File: src/rtl/mp_register_file.sv
// Multi-ported register file with two write ports, two read ports
// and a per-register busy scoreboard for in-flight producers.
module mp_register_file #(
  parameter int DATA_W   = 32,
  parameter int ADDR_W   = 5,
  parameter int ZERO_REG = 1,
  parameter int BYPASS   = 1
) (
  input  logic              clk,
  input  logic              rst_n,
  input  logic [ADDR_W-1:0] rd_addr_a,
  input  logic [ADDR_W-1:0] rd_addr_b,
  output logic [DATA_W-1:0] rd_data_a,
  output logic [DATA_W-1:0] rd_data_b,
  output logic              rd_busy_a,
  output logic              rd_busy_b,
  input  logic              wr_en_0,
  input  logic              wr_en_1,
  input  logic [ADDR_W-1:0] wr_addr_0,
  input  logic [ADDR_W-1:0] wr_addr_1,
  input  logic [DATA_W-1:0] wr_data_0,
  input  logic [DATA_W-1:0] wr_data_1,
  input  logic              iss_en,
  input  logic [ADDR_W-1:0] iss_addr,
  input  logic              flush,
  output logic [ADDR_W:0]   busy_cnt
);

  localparam int DEPTH = 1 << ADDR_W;

  logic [DATA_W-1:0] regs_q [DEPTH];
  logic [DEPTH-1:0]  busy_q;
  logic [DEPTH-1:0]  busy_d;
  logic [ADDR_W:0]   busy_cnt_q;
  logic [ADDR_W:0]   busy_cnt_d;

  always_ff @(posedge clk or negedge rst_n) begin
    if (!rst_n) begin
      for (int i = 0; i < DEPTH; i++) begin
        regs_q[i] <= '0;
      end
    end else begin
      for (int i = 0; i < DEPTH; i++) begin
        if (!(ZERO_REG != 0 && i == 0)) begin
          if (wr_en_1 && wr_addr_1 == ADDR_W'(i)) begin
            regs_q[i] <= wr_data_1;
          end else if (wr_en_0 && wr_addr_0 == ADDR_W'(i)) begin
            regs_q[i] <= wr_data_0;
          end
        end
      end
    end
  end

  // Forwarding is gated by rst_n so reset zeroes read data at once.
  function automatic logic [DATA_W-1:0] rd_word(
    input logic [ADDR_W-1:0] a
  );
    logic [DATA_W-1:0] d;
    d = regs_q[a];
    if (BYPASS != 0 && rst_n) begin
      if (wr_en_1 && wr_addr_1 == a) begin
        d = wr_data_1;
      end else if (wr_en_0 && wr_addr_0 == a) begin
        d = wr_data_0;
      end
    end
    if (ZERO_REG != 0 && a == '0) begin
      d = '0;
    end
    return d;
  endfunction

  always_comb begin
    rd_data_a = rd_word(rd_addr_a);
    rd_data_b = rd_word(rd_addr_b);
  end

  assign rd_busy_a = busy_q[rd_addr_a];
  assign rd_busy_b = busy_q[rd_addr_b];

  // Issue is applied after write clears so a new producer wins.
  always_comb begin
    busy_d = busy_q;
    for (int i = 0; i < DEPTH; i++) begin
      if (wr_en_0 && wr_addr_0 == ADDR_W'(i)) begin
        busy_d[i] = 1'b0;
      end
      if (wr_en_1 && wr_addr_1 == ADDR_W'(i)) begin
        busy_d[i] = 1'b0;
      end
      if (iss_en && iss_addr == ADDR_W'(i)) begin
        busy_d[i] = 1'b1;
      end
    end
    if (flush) begin
      busy_d = '0;
    end
    if (ZERO_REG != 0) begin
      busy_d[0] = 1'b0;
    end
  end

  always_comb begin
    busy_cnt_d = '0;
    for (int i = 0; i < DEPTH; i++) begin
      busy_cnt_d = busy_cnt_d + (ADDR_W+1)'(busy_d[i]);
    end
  end

  always_ff @(posedge clk or negedge rst_n) begin
    if (!rst_n) begin
      busy_q     <= '0;
      busy_cnt_q <= '0;
    end else begin
      busy_q     <= busy_d;
      busy_cnt_q <= busy_cnt_d;
    end
  end

  assign busy_cnt = busy_cnt_q;

endmodule

File: config.mk
export PLATFORM = ihp-sg13g2
export DESIGN_NAME = mp_register_file
export DESIGN_NICKNAME = d
export VERILOG_FILES = /design/src/rtl/mp_register_file.sv
export SDC_FILE = /design/constraint.sdc
export NUM_CORES = 2
export LEC_CHECK = 0
export ABC_CLOCK_PERIOD_IN_PS = 5700
export CORE_MARGIN = 35
export CORE_UTILIZATION = 40
export DETAILED_ROUTE_END_ITERATION = 16
export DONT_BUFFER_PORTS = 1
export GPL_ROUTABILITY_DRIVEN = 0
export PLACE_DENSITY = 0.54
export SYNTH_ARGS = -nofsm -noshare
export SYNTH_HDL_FRONTEND = slang
export SYNTH_SLANG_ARGS = --single-unit
File: constraint.sdc
create_clock -name clk -period 5.7 [get_ports clk]
set_input_delay 0.57 -clock clk [delete_from_list [all_inputs] [get_ports clk]]
set_output_delay 0.57 -clock clk [all_outputs]
set_load 0.02 [all_outputs]
File: ihp-sg13g2_excerpts/config.mk
# Excerpt of ihp-sg13g2/config.mk
# The design's config.mk overrides what is set with ?=.
export DONT_USE_CELLS += \
sg13g2_lgcp_1 \
sg13g2_sighold \
sg13g2_slgcp_1 \
sg13g2_dfrbp_2
export CORE_MARGIN ?= 17.5
export PLACE_DENSITY ?= 0.65
export MIN_ROUTING_LAYER    ?= Metal2
export MAX_ROUTING_LAYER    ?= Metal5
File: ihp-sg13g2_excerpts/tech.lef
# Excerpt of ihp-sg13g2/lef/sg13g2_tech.lef
LAYER Metal1
  TYPE ROUTING ;
  DIRECTION HORIZONTAL ;
  PITCH 0.42 ;
  WIDTH 0.16 ;
END Metal1
LAYER Metal2
  TYPE ROUTING ;
  DIRECTION VERTICAL ;
  PITCH 0.48 ;
  WIDTH 0.20 ;
END Metal2
LAYER Metal3
  TYPE ROUTING ;
  DIRECTION HORIZONTAL ;
  PITCH 0.42 ;
  WIDTH 0.20 ;
END Metal3
LAYER Metal4
  TYPE ROUTING ;
  DIRECTION VERTICAL ;
  PITCH 0.48 ;
  WIDTH 0.20 ;
END Metal4
LAYER Metal5
  TYPE ROUTING ;
  DIRECTION HORIZONTAL ;
  PITCH 0.42 ;
  WIDTH 0.20 ;
END Metal5
# Excerpt of ihp-sg13g2/lef/sg13g2_stdcell.lef
SITE CoreSite
  CLASS CORE ;
  SIZE 0.48 BY 3.78 ;
END CoreSite
File: ihp-sg13g2_excerpts/setRC.tcl
# Excerpt of ihp-sg13g2/setRC.tcl
# kohm/um and pF/um, for estimates until the routed wires are extracted.
set_layer_rc -layer Metal2 -resistance 2.53519E-03 -capacitance 1.69121E-04
set_layer_rc -layer Metal3 -resistance 1.54329E-03 -capacitance 1.82832E-04
set_layer_rc -layer Metal4 -resistance 6.31424E-04 -capacitance 1.66454E-04
set_layer_rc -layer Metal5 -resistance 6.84051E-04 -capacitance 8.57431E-05
set_wire_rc -signal -resistance 2.07259E-03 -capacitance 1.73072E-04
set_wire_rc -clock -resistance 2.48603E-03 -capacitance 1.44812E-04
File: ihp-sg13g2_excerpts/cells.lib
/* Excerpt of the cell library that the flow read, with its values unchanged. Cells: for some kinds
   of gate, the type with the most instances after synthesis. Some cells of the worst setup path
   after synthesis are included. Delay tables are given for some arcs of that path. Everything else
   is left out. */
/* ihp-sg13g2/lib/sg13g2_stdcell_typ_1p20V_25C.lib */
library (sg13g2_stdcell_typ_1p20V_25C) {
  delay_model : table_lookup;
  capacitive_load_unit (1,pf);
  leakage_power_unit : "1pW";
  time_unit : "1ns";
  voltage_unit : "1V";
  nom_temperature : 25;
  nom_voltage : 1.2;
  operating_conditions (sg13g2_stdcell_typ_1p20V_25C) {
    process : 1;
    temperature : 25;
    voltage : 1.2;
  }
  lu_table_template (TIMING_DELAY_7x7ds1) {
    variable_1 : input_net_transition;
    variable_2 : total_output_net_capacitance;
  }
  cell (sg13g2_a21oi_1) {
    area : 9.072;
    cell_leakage_power : 114.477;
    pin (Y) {
      direction : "output";
      function : "!((A1*A2)+B1)";
    }
    pin (A1) {
      direction : "input";
      capacitance : 0.00301392;
    }
    pin (A2) {
      direction : "input";
      capacitance : 0.00304949;
    }
    pin (B1) {
      direction : "input";
      capacitance : 0.00287829;
    }
  }
  cell (sg13g2_buf_1) {
    area : 7.2576;
    cell_leakage_power : 110.317;
    pin (X) {
      direction : "output";
      function : "A";
      timing () {
        related_pin : "A";
        timing_sense : positive_unate;
        timing_type : combinational;
        cell_rise (TIMING_DELAY_7x7ds1) {
          index_1 ("0.0186, 0.0966, 0.174, 0.3294, 0.6408, 1.263, 2.5074");
          index_2 ("0.001, 0.0234, 0.039, 0.0648, 0.108, 0.18, 0.3");
          values ( \
            "0.0497009, 0.115315, 0.158891, 0.230819, 0.350969, 0.551218, 0.884669", \
            "0.0829743, 0.149228, 0.192875, 0.26469, 0.385024, 0.585176, 0.91895", \
            "0.103788, 0.170779, 0.214343, 0.286279, 0.406452, 0.606907, 0.940268", \
            "0.132908, 0.202704, 0.246186, 0.317797, 0.437829, 0.63809, 0.971759", \
            "0.172056, 0.249008, 0.292117, 0.363637, 0.483223, 0.683356, 1.01661", \
            "0.224761, 0.315172, 0.358203, 0.429152, 0.5489, 0.747993, 1.08054", \
            "0.295565, 0.406667, 0.45348, 0.525325, 0.64542, 0.845755, 1.1786" \
          );
        }
      }
    }
    pin (A) {
      direction : "input";
      capacitance : 0.00226339;
    }
  }
  cell (sg13g2_dfrbpq_1) {
    area : 48.9888;
    cell_leakage_power : 510.516;
    pin (Q) {
      direction : "output";
      function : "IQ";
    }
    pin (CLK) {
      direction : "input";
      capacitance : 0.00276968;
    }
    pin (D) {
      direction : "input";
      capacitance : 0.00141962;
    }
    pin (RESET_B) {
      direction : "input";
      capacitance : 0.00508666;
    }
    ff (IQ,IQN) {
      clear : "RESET_B'";
      clocked_on : "CLK";
      next_state : "D";
    }
  }
  cell (sg13g2_nand4_1) {
    area : 10.8864;
    pin (Y) {
      direction : "output";
      function : "!(A*B*C*D)";
      timing () {
        related_pin : "D";
        timing_sense : negative_unate;
        timing_type : combinational;
        cell_fall (TIMING_DELAY_7x7ds1) {
          index_1 ("0.0186, 0.0966, 0.174, 0.3294, 0.6408, 1.263, 2.5074");
          index_2 ("0.001, 0.0234, 0.039, 0.0648, 0.108, 0.18, 0.3");
          values ( \
            "0.0829563, 0.26089, 0.383439, 0.585524, 0.924268, 1.4886, 2.429", \
            "0.108794, 0.289985, 0.412895, 0.615797, 0.954387, 1.51909, 2.45905", \
            "0.1265, 0.313436, 0.436884, 0.639755, 0.978807, 1.54337, 2.48389", \
            "0.15249, 0.354015, 0.480567, 0.684932, 1.02435, 1.58912, 2.53059", \
            "0.187634, 0.422377, 0.557601, 0.77073, 1.11463, 1.68012, 2.62139", \
            "0.228723, 0.531543, 0.685669, 0.918641, 1.28188, 1.86062, 2.80524", \
            "0.284925, 0.693449, 0.885356, 1.15815, 1.56272, 2.18255, 3.1595" \
          );
        }
      }
    }
    pin (A) {
      direction : "input";
      capacitance : 0.00287103;
    }
    pin (B) {
      direction : "input";
      capacitance : 0.00301034;
    }
    pin (C) {
      direction : "input";
      capacitance : 0.00302907;
    }
    pin (D) {
      direction : "input";
      capacitance : 0.00299934;
    }
  }
  cell (sg13g2_nor4_1) {
    area : 10.8864;
    pin (Y) {
      direction : "output";
      function : "!(A+B+C+D)";
      timing () {
        related_pin : "A";
        timing_sense : negative_unate;
        timing_type : combinational;
        cell_fall (TIMING_DELAY_7x7ds1) {
          index_1 ("0.0186, 0.0966, 0.174, 0.3294, 0.6408, 1.263, 2.5074");
          index_2 ("0.001, 0.0234, 0.039, 0.0648, 0.108, 0.18, 0.3");
          values ( \
            "0.0294734, 0.0841917, 0.119816, 0.177803, 0.274208, 0.433464, 0.698707", \
            "0.0639679, 0.132061, 0.169319, 0.227839, 0.323972, 0.483365, 0.748641", \
            "0.0853392, 0.169681, 0.212343, 0.274989, 0.373014, 0.532601, 0.797601", \
            "0.115183, 0.227509, 0.280533, 0.355679, 0.464261, 0.629358, 0.894887", \
            "0.155886, 0.312346, 0.384369, 0.481438, 0.615874, 0.806098, 1.08838", \
            "0.207717, 0.431907, 0.533237, 0.666376, 0.84762, 1.08909, 1.42532", \
            "0.26851, 0.585611, 0.733777, 0.926974, 1.1774, 1.51108, 1.94764" \
          );
        }
      }
    }
    pin (A) {
      direction : "input";
      capacitance : 0.00298675;
    }
    pin (B) {
      direction : "input";
      capacitance : 0.003003;
    }
    pin (C) {
      direction : "input";
      capacitance : 0.00297233;
    }
    pin (D) {
      direction : "input";
      capacitance : 0.00283259;
    }
  }
  cell (sg13g2_o21ai_1) {
    area : 9.072;
    cell_leakage_power : 126.64;
    pin (Y) {
      direction : "output";
      function : "!((A1+A2)*B1)";
    }
    pin (A1) {
      direction : "input";
      capacitance : 0.00337155;
    }
    pin (A2) {
      direction : "input";
      capacitance : 0.0033406;
    }
    pin (B1) {
      direction : "input";
      capacitance : 0.00320963;
    }
  }
}
; ---- Use of the excerpt's cells after synthesis
[synth_cells_by_type]
columns = lib_cell, count, area_um2
row1 = a21oi_1, 1345, 12201.8
row2 = dfrbpq_1, 1028, 50360.5
row3 = buf_1, 999, 7250.3
row4 = o21ai_1, 798, 7239.5
row5 = nand4_1, 16, 174.2
row6 = nor4_1, 9, 98.0
row7 = other types (33), 3571, 50028.8
row8 = all cells, 7766, 127353.0

; ---- Cell delays on the worst setup path before layout
; No wires, ideal clock.
[synth_launch]
kind = input to register
input_arrival_ns = 0.5700
[synth_arcs]
columns = lib_cell, arc, edge_in_out, in_slew_ns, fanout, load_pF, arc_delay_ns
row1 = buf_8, A->X, fall->fall, 0.0000, 3, 0.0140, 0.0587
row2 = buf_8, A->X, fall->fall, 0.0203, 10, 0.0316, 0.0746
row3 = nand2b_1, A_N->Y, fall->fall, 0.0274, 1, 0.0026, 0.0730
row4 = buf_2, A->X, fall->fall, 0.0316, 5, 0.0150, 0.0859
row5 = nor3_1, B->Y, fall->rise, 0.0363, 1, 0.0027, 0.0919
row6 = buf_2, A->X, rise->rise, 0.0799, 3, 0.0076, 0.0957
row7 = nor2_1, B->Y, rise->fall, 0.0303, 1, 0.0029, 0.0298
row8 = a22oi_1, B1->Y, fall->rise, 0.0248, 1, 0.0023, 0.0671
row9 = buf_1, A->X, rise->rise, 0.0607, 4, 0.0140, 0.1061
row10 = xnor2_1, B->Y, rise->rise, 0.0674, 2, 0.0103, 0.1222
row11 = mux2_1, S->X, rise->fall, 0.1210, 1, 0.0026, 0.1833
row12 = buf_2, A->X, fall->fall, 0.0355, 4, 0.0113, 0.0828
row13 = or3_1, C->X, fall->fall, 0.0311, 1, 0.0036, 0.1258
row14 = buf_4, A->X, fall->fall, 0.0360, 8, 0.0226, 0.0858
row15 = a221oi_1, B1->Y, fall->rise, 0.0326, 1, 0.0027, 0.1155
row16 = a21o_1, B1->X, rise->rise, 0.1044, 2, 0.0084, 0.1115
row17 = xor2_1, B->X, rise->rise, 0.0507, 3, 0.0118, 0.1504
row18 = xor2_1, B->X, rise->rise, 0.1281, 4, 0.0158, 0.2010
row19 = xnor2_1, B->Y, rise->rise, 0.1625, 1, 0.0039, 0.1273
row20 = buf_4, A->X, rise->rise, 0.0856, 5, 0.0166, 0.1196
row21 = nor4_1, A->Y, rise->fall, 0.0366, 1, 0.0056, 0.0494
row22 = nor4_2, C->Y, fall->rise, 0.0520, 1, 0.0031, 0.1144
row23 = nand4_1, D->Y, rise->fall, 0.0918, 1, 0.0051, 0.1401
row24 = xnor2_1, B->Y, fall->fall, 0.0961, 1, 0.0014, 0.1056
[synth_path_end]
t_arrival_ns = 3.0874
t_required_ns = 5.5775
slack_ns = 2.4902

==> impl_metrics.py <==
metrics = {
    "cells_and_area": {
        "stdcell_count": 7663,
        "seq_area_sq_mm": 0.05036,
        "n_fill_cell": 18746,
        "final_common_cell": "a21oi_1",
        "multi_input_area_sq_mm": 0.06778,
        "syn_to_final_growth_pct": 4.182,
        "fin_nets": 7758,
        "drive_gt1_share_pct": 2.701,
        "num_antenna_cells": 0,
        "final_cell_mix": "1345 x a21oi_1, 1028 x dfrbpq_1, 803 x buf_1",
    },
    "yosys": {
        "synth_seq_area_share_pct": 39.54,
        "synth.net_count": 7861,
        "syn_avg_cell_area_sq_um": 16.40,
        "synthCells": 7766,
        "netlist_area_sq_mm": 0.1274,
        "yosys.cell_types.count": 39,
        "synth_seq_cells": 1028,
        "ys_warn_count": 1,
    },
    "setup_path": {
        "ff2ff_setup_slack_ns": 2.58,
        "cp-start-kind": "primary input",
        "timing.rr.end": "busy_cnt[4]",
        "critPathSlowestCell": "buf_8",
        "cpPeakStageDelay_ns": 0.88,
        "cp.required_ns": 5.13,
        "critPathCaptureType": "output port",
        "rr_worst_depth": 14,
        "cp_data_arrival_time_ns": 3.74,
        "cp_cell_sequence": "buf_8 > nor2b_1 > buf_1 > buf_1 > a22oi_1 > inv_1 > mux4_1 > o21ai_1 > nand2_1 > o21ai_1 > nor2_1",
        "cp_max_fo": 186,
        "path_class": "primary input to output port",
        "r2r_start": "busy_q[10]",
    },
    "pwr": {
        "leakagePower_nw": 12210,
        "vdd_drop_max_v": 0.004447,
        "power_mw": 23.97,
        "pwr_density_cell_mw_per_mm2": 180.7,
    },
    "global_routing": {
        "grt_usage_pct": 11.95,
        "grt_max_degree": 269,
        "grt_antenna_before_repair": 3,
        "grt_pass1_vias": 58218,
        "grt_pass1_wl_um": 541100,
        "grt_overflow": 0,
    },
    "detailed_routing": {
        "antenna_left": 0,
        "drt-total-wl_um": 389500,
        "wl_per_cell_um": 50.83,
        "via_count": 60287,
        "drc": 0,
        "first_pass_iters": 5,
        "drtIter0Drc": 4460,
        "avgViaCountPerCell": 7.867,
    },
    "sta": {
        "min_period_ns": 4.313,
        "setup_viol": 0,
        "rsz0062_at_grt": "false",
        "fmaxAchievable_mhz": 231.9,
        "hold_viol_final": 0,
        "slew_violations": 0,
        "drv_fanout": 3,
        "holdWs_ns": 0.2022,
        "setup_tns_ns": 0,
        "finClkSkew_ns": 0.01025,
        "worst_pin_slew_ns": 1.346,
        "slew_headroom_pct": 46.33,
        "fin_crit_sh_pct": 75.67,
    },
    "clock_tree": {
        "cts.path.max_buffers": 4,
        "postCtsHoldBufs": 0,
        "cts.sinks": 1028,
        "numCtsBuffers": 178,
        "cts_tree": "done",
        "clk_latency_ns": 0.43,
        "cts_root_buffer": "buf_16",
        "postCtsSetupBuffers": 0,
        "cts_resized": 0,
        "ctsHtreeMaxLevel": 5,
        "cts.clk_slew.worst_paths_ns": 0.03,
    },
    "hold_path": {
        "hp-start": "flush",
        "min_delay_path_depth": 1,
        "hp-class": "primary input to register",
        "hold_end": "busy_q[22]",
    },
    "status": {
        "violations": "capacitance limit, fanout limit",
        "outcome": "finished, violations left",
    },
    "floorplanning": {
        "taps": 0,
        "fp.dieH_um": 634.3,
        "fp.coreArea_sq_mm": 0.3155,
        "row_count": 148,
        "ios": 167,
        "fp.dieW_um": 634.3,
        "start_util_pct": 40.36,
        "die-area_sq_mm": 0.4023,
    },
    "placed_design": {
        "dp_cells": 7481,
        "numPortBuffers": 0,
        "dp_hpwl_um": 267100,
    },
    "flow_run": {
        "cap_violations": 1,
    },
}
logic make-up (layout without fill, tap and decap cells):
family,after synthesis,after routing,synth area share (%)
compound gates,2290,2290,16.67
xor+xnor,53,53,0.6041
buf+inv,1175,1072,7.230
flops,1028,1028,39.54
mux,730,730,19.71
other cells,1,1,0.005699
simple gates,2489,2489,16.23
worst max-delay path by stage:
stage	slack, ns	startpoint	depth (start not counted)	end
after floorplan	2.49	wr_addr_0[0]	24	busy_cnt[2]
after global placement	1.44	wr_addr_0[3]	17	busy_cnt[3]
after detailed placement	1.35	wr_addr_0[3]	17	busy_cnt[4]
after CTS	1.42	rd_addr_b[1]	9	rd_data_b[25]
after global routing	1.11	rd_addr_b[0]	11	rd_data_b[23]
final	1.39	rd_addr_b[0]	11	rd_data_b[25]
report_power, final:
part	switching (mW)	total [mW]	internal, mW
logic	1.74	4.02	2.28
registers	0.878	12.9	12.0
clock network	2.48	7.07	4.58
critical path: cells and delay by family:
family	cells	cell delay (ns)
AO/OA/AOI/OAI	3	0.29
buffers and inverters	4	1.72
multiplexers	1	0.17
AND/OR/NAND/NOR	3	0.80
metal layers:
layer | up-vias | routed length, um | part of all wire (%) | GRT usage (%)
Metal1 | 28335 | - | - | -
Metal2 | 29567 | 175900 | 45 | 25.97
Metal3 | 2275 | 191500 | 49 | 21.47
Metal4 | 110 | 19690 | 5.1 | 0.5054
Metal5 | - | 2393 | 0.61 | 0.1855
sequential cells by signal, summed over array words and instances (netlist names):
register and cells:
busy_cnt 5, busy_q 31, regs_q 992
area by class of cell:
cell class,instances,area share (%)
clock buffers,179,6.119
multi-input cells,5562,51.08
clock inverters,1,0.008205
inverters,81,0.3323
flip-flops and latches,1028,37.96
tie cells,1,0.005470
repair buffers,811,4.495
metrics by stage:
stage | worst slack (ns) | util (%) | cell area, sq um
2_1_floorplan | 2.490 | - | 127400
3_3_place_gp | 1.441 | 39.46 | 124500
3_5_place_dp | 1.350 | 39.46 | 124500
4_1_cts | 1.421 | 42.04 | 132600
5_1_grt | 1.113 | 42.05 | 132700
6_report | 1.387 | 42.05 | 132700
cells in the mapped netlist:
cell,number,area (sq um)
nor2b_2,5,63.50
or3_1,7,88.91
nand2_1,760,5516
inv_1,81,440.9
buf_8,21,495.3
nor2_2,1,10.89
and3_1,13,165.1
nor3_2,6,97.98
mux4_1,594,22630
a221oi_1,46,667.7
buf_2,38,344.7
and4_1,6,87.09
buf_4,31,450.0
dfrbpq_1,1028,50360
and4_2,1,16.33
nor4_1,9,97.98
mux2_1,136,2468
a21oi_1,1345,12200
nor2b_1,396,3593
nand2b_1,78,707.6
nand3b_1,15,190.5
nor2_1,458,3324
tielo,1,7.258
nand2_2,3,32.66
or2_1,9,81.65
xnor2_1,26,377.4
buf_16,5,226.8
and2_1,626,5679
nand4_1,16,174.2
nand3_1,51,462.7
buf_1,999,7250
nor4_2,1,21.77
nor3_1,26,235.9
a21oi_2,2,29.03
a21o_1,11,139.7
xor2_1,27,391.9
o21ai_1,798,7239
a22oi_1,88,954.7
or4_1,2,29.03
Power figures use the tool's default switching activity.
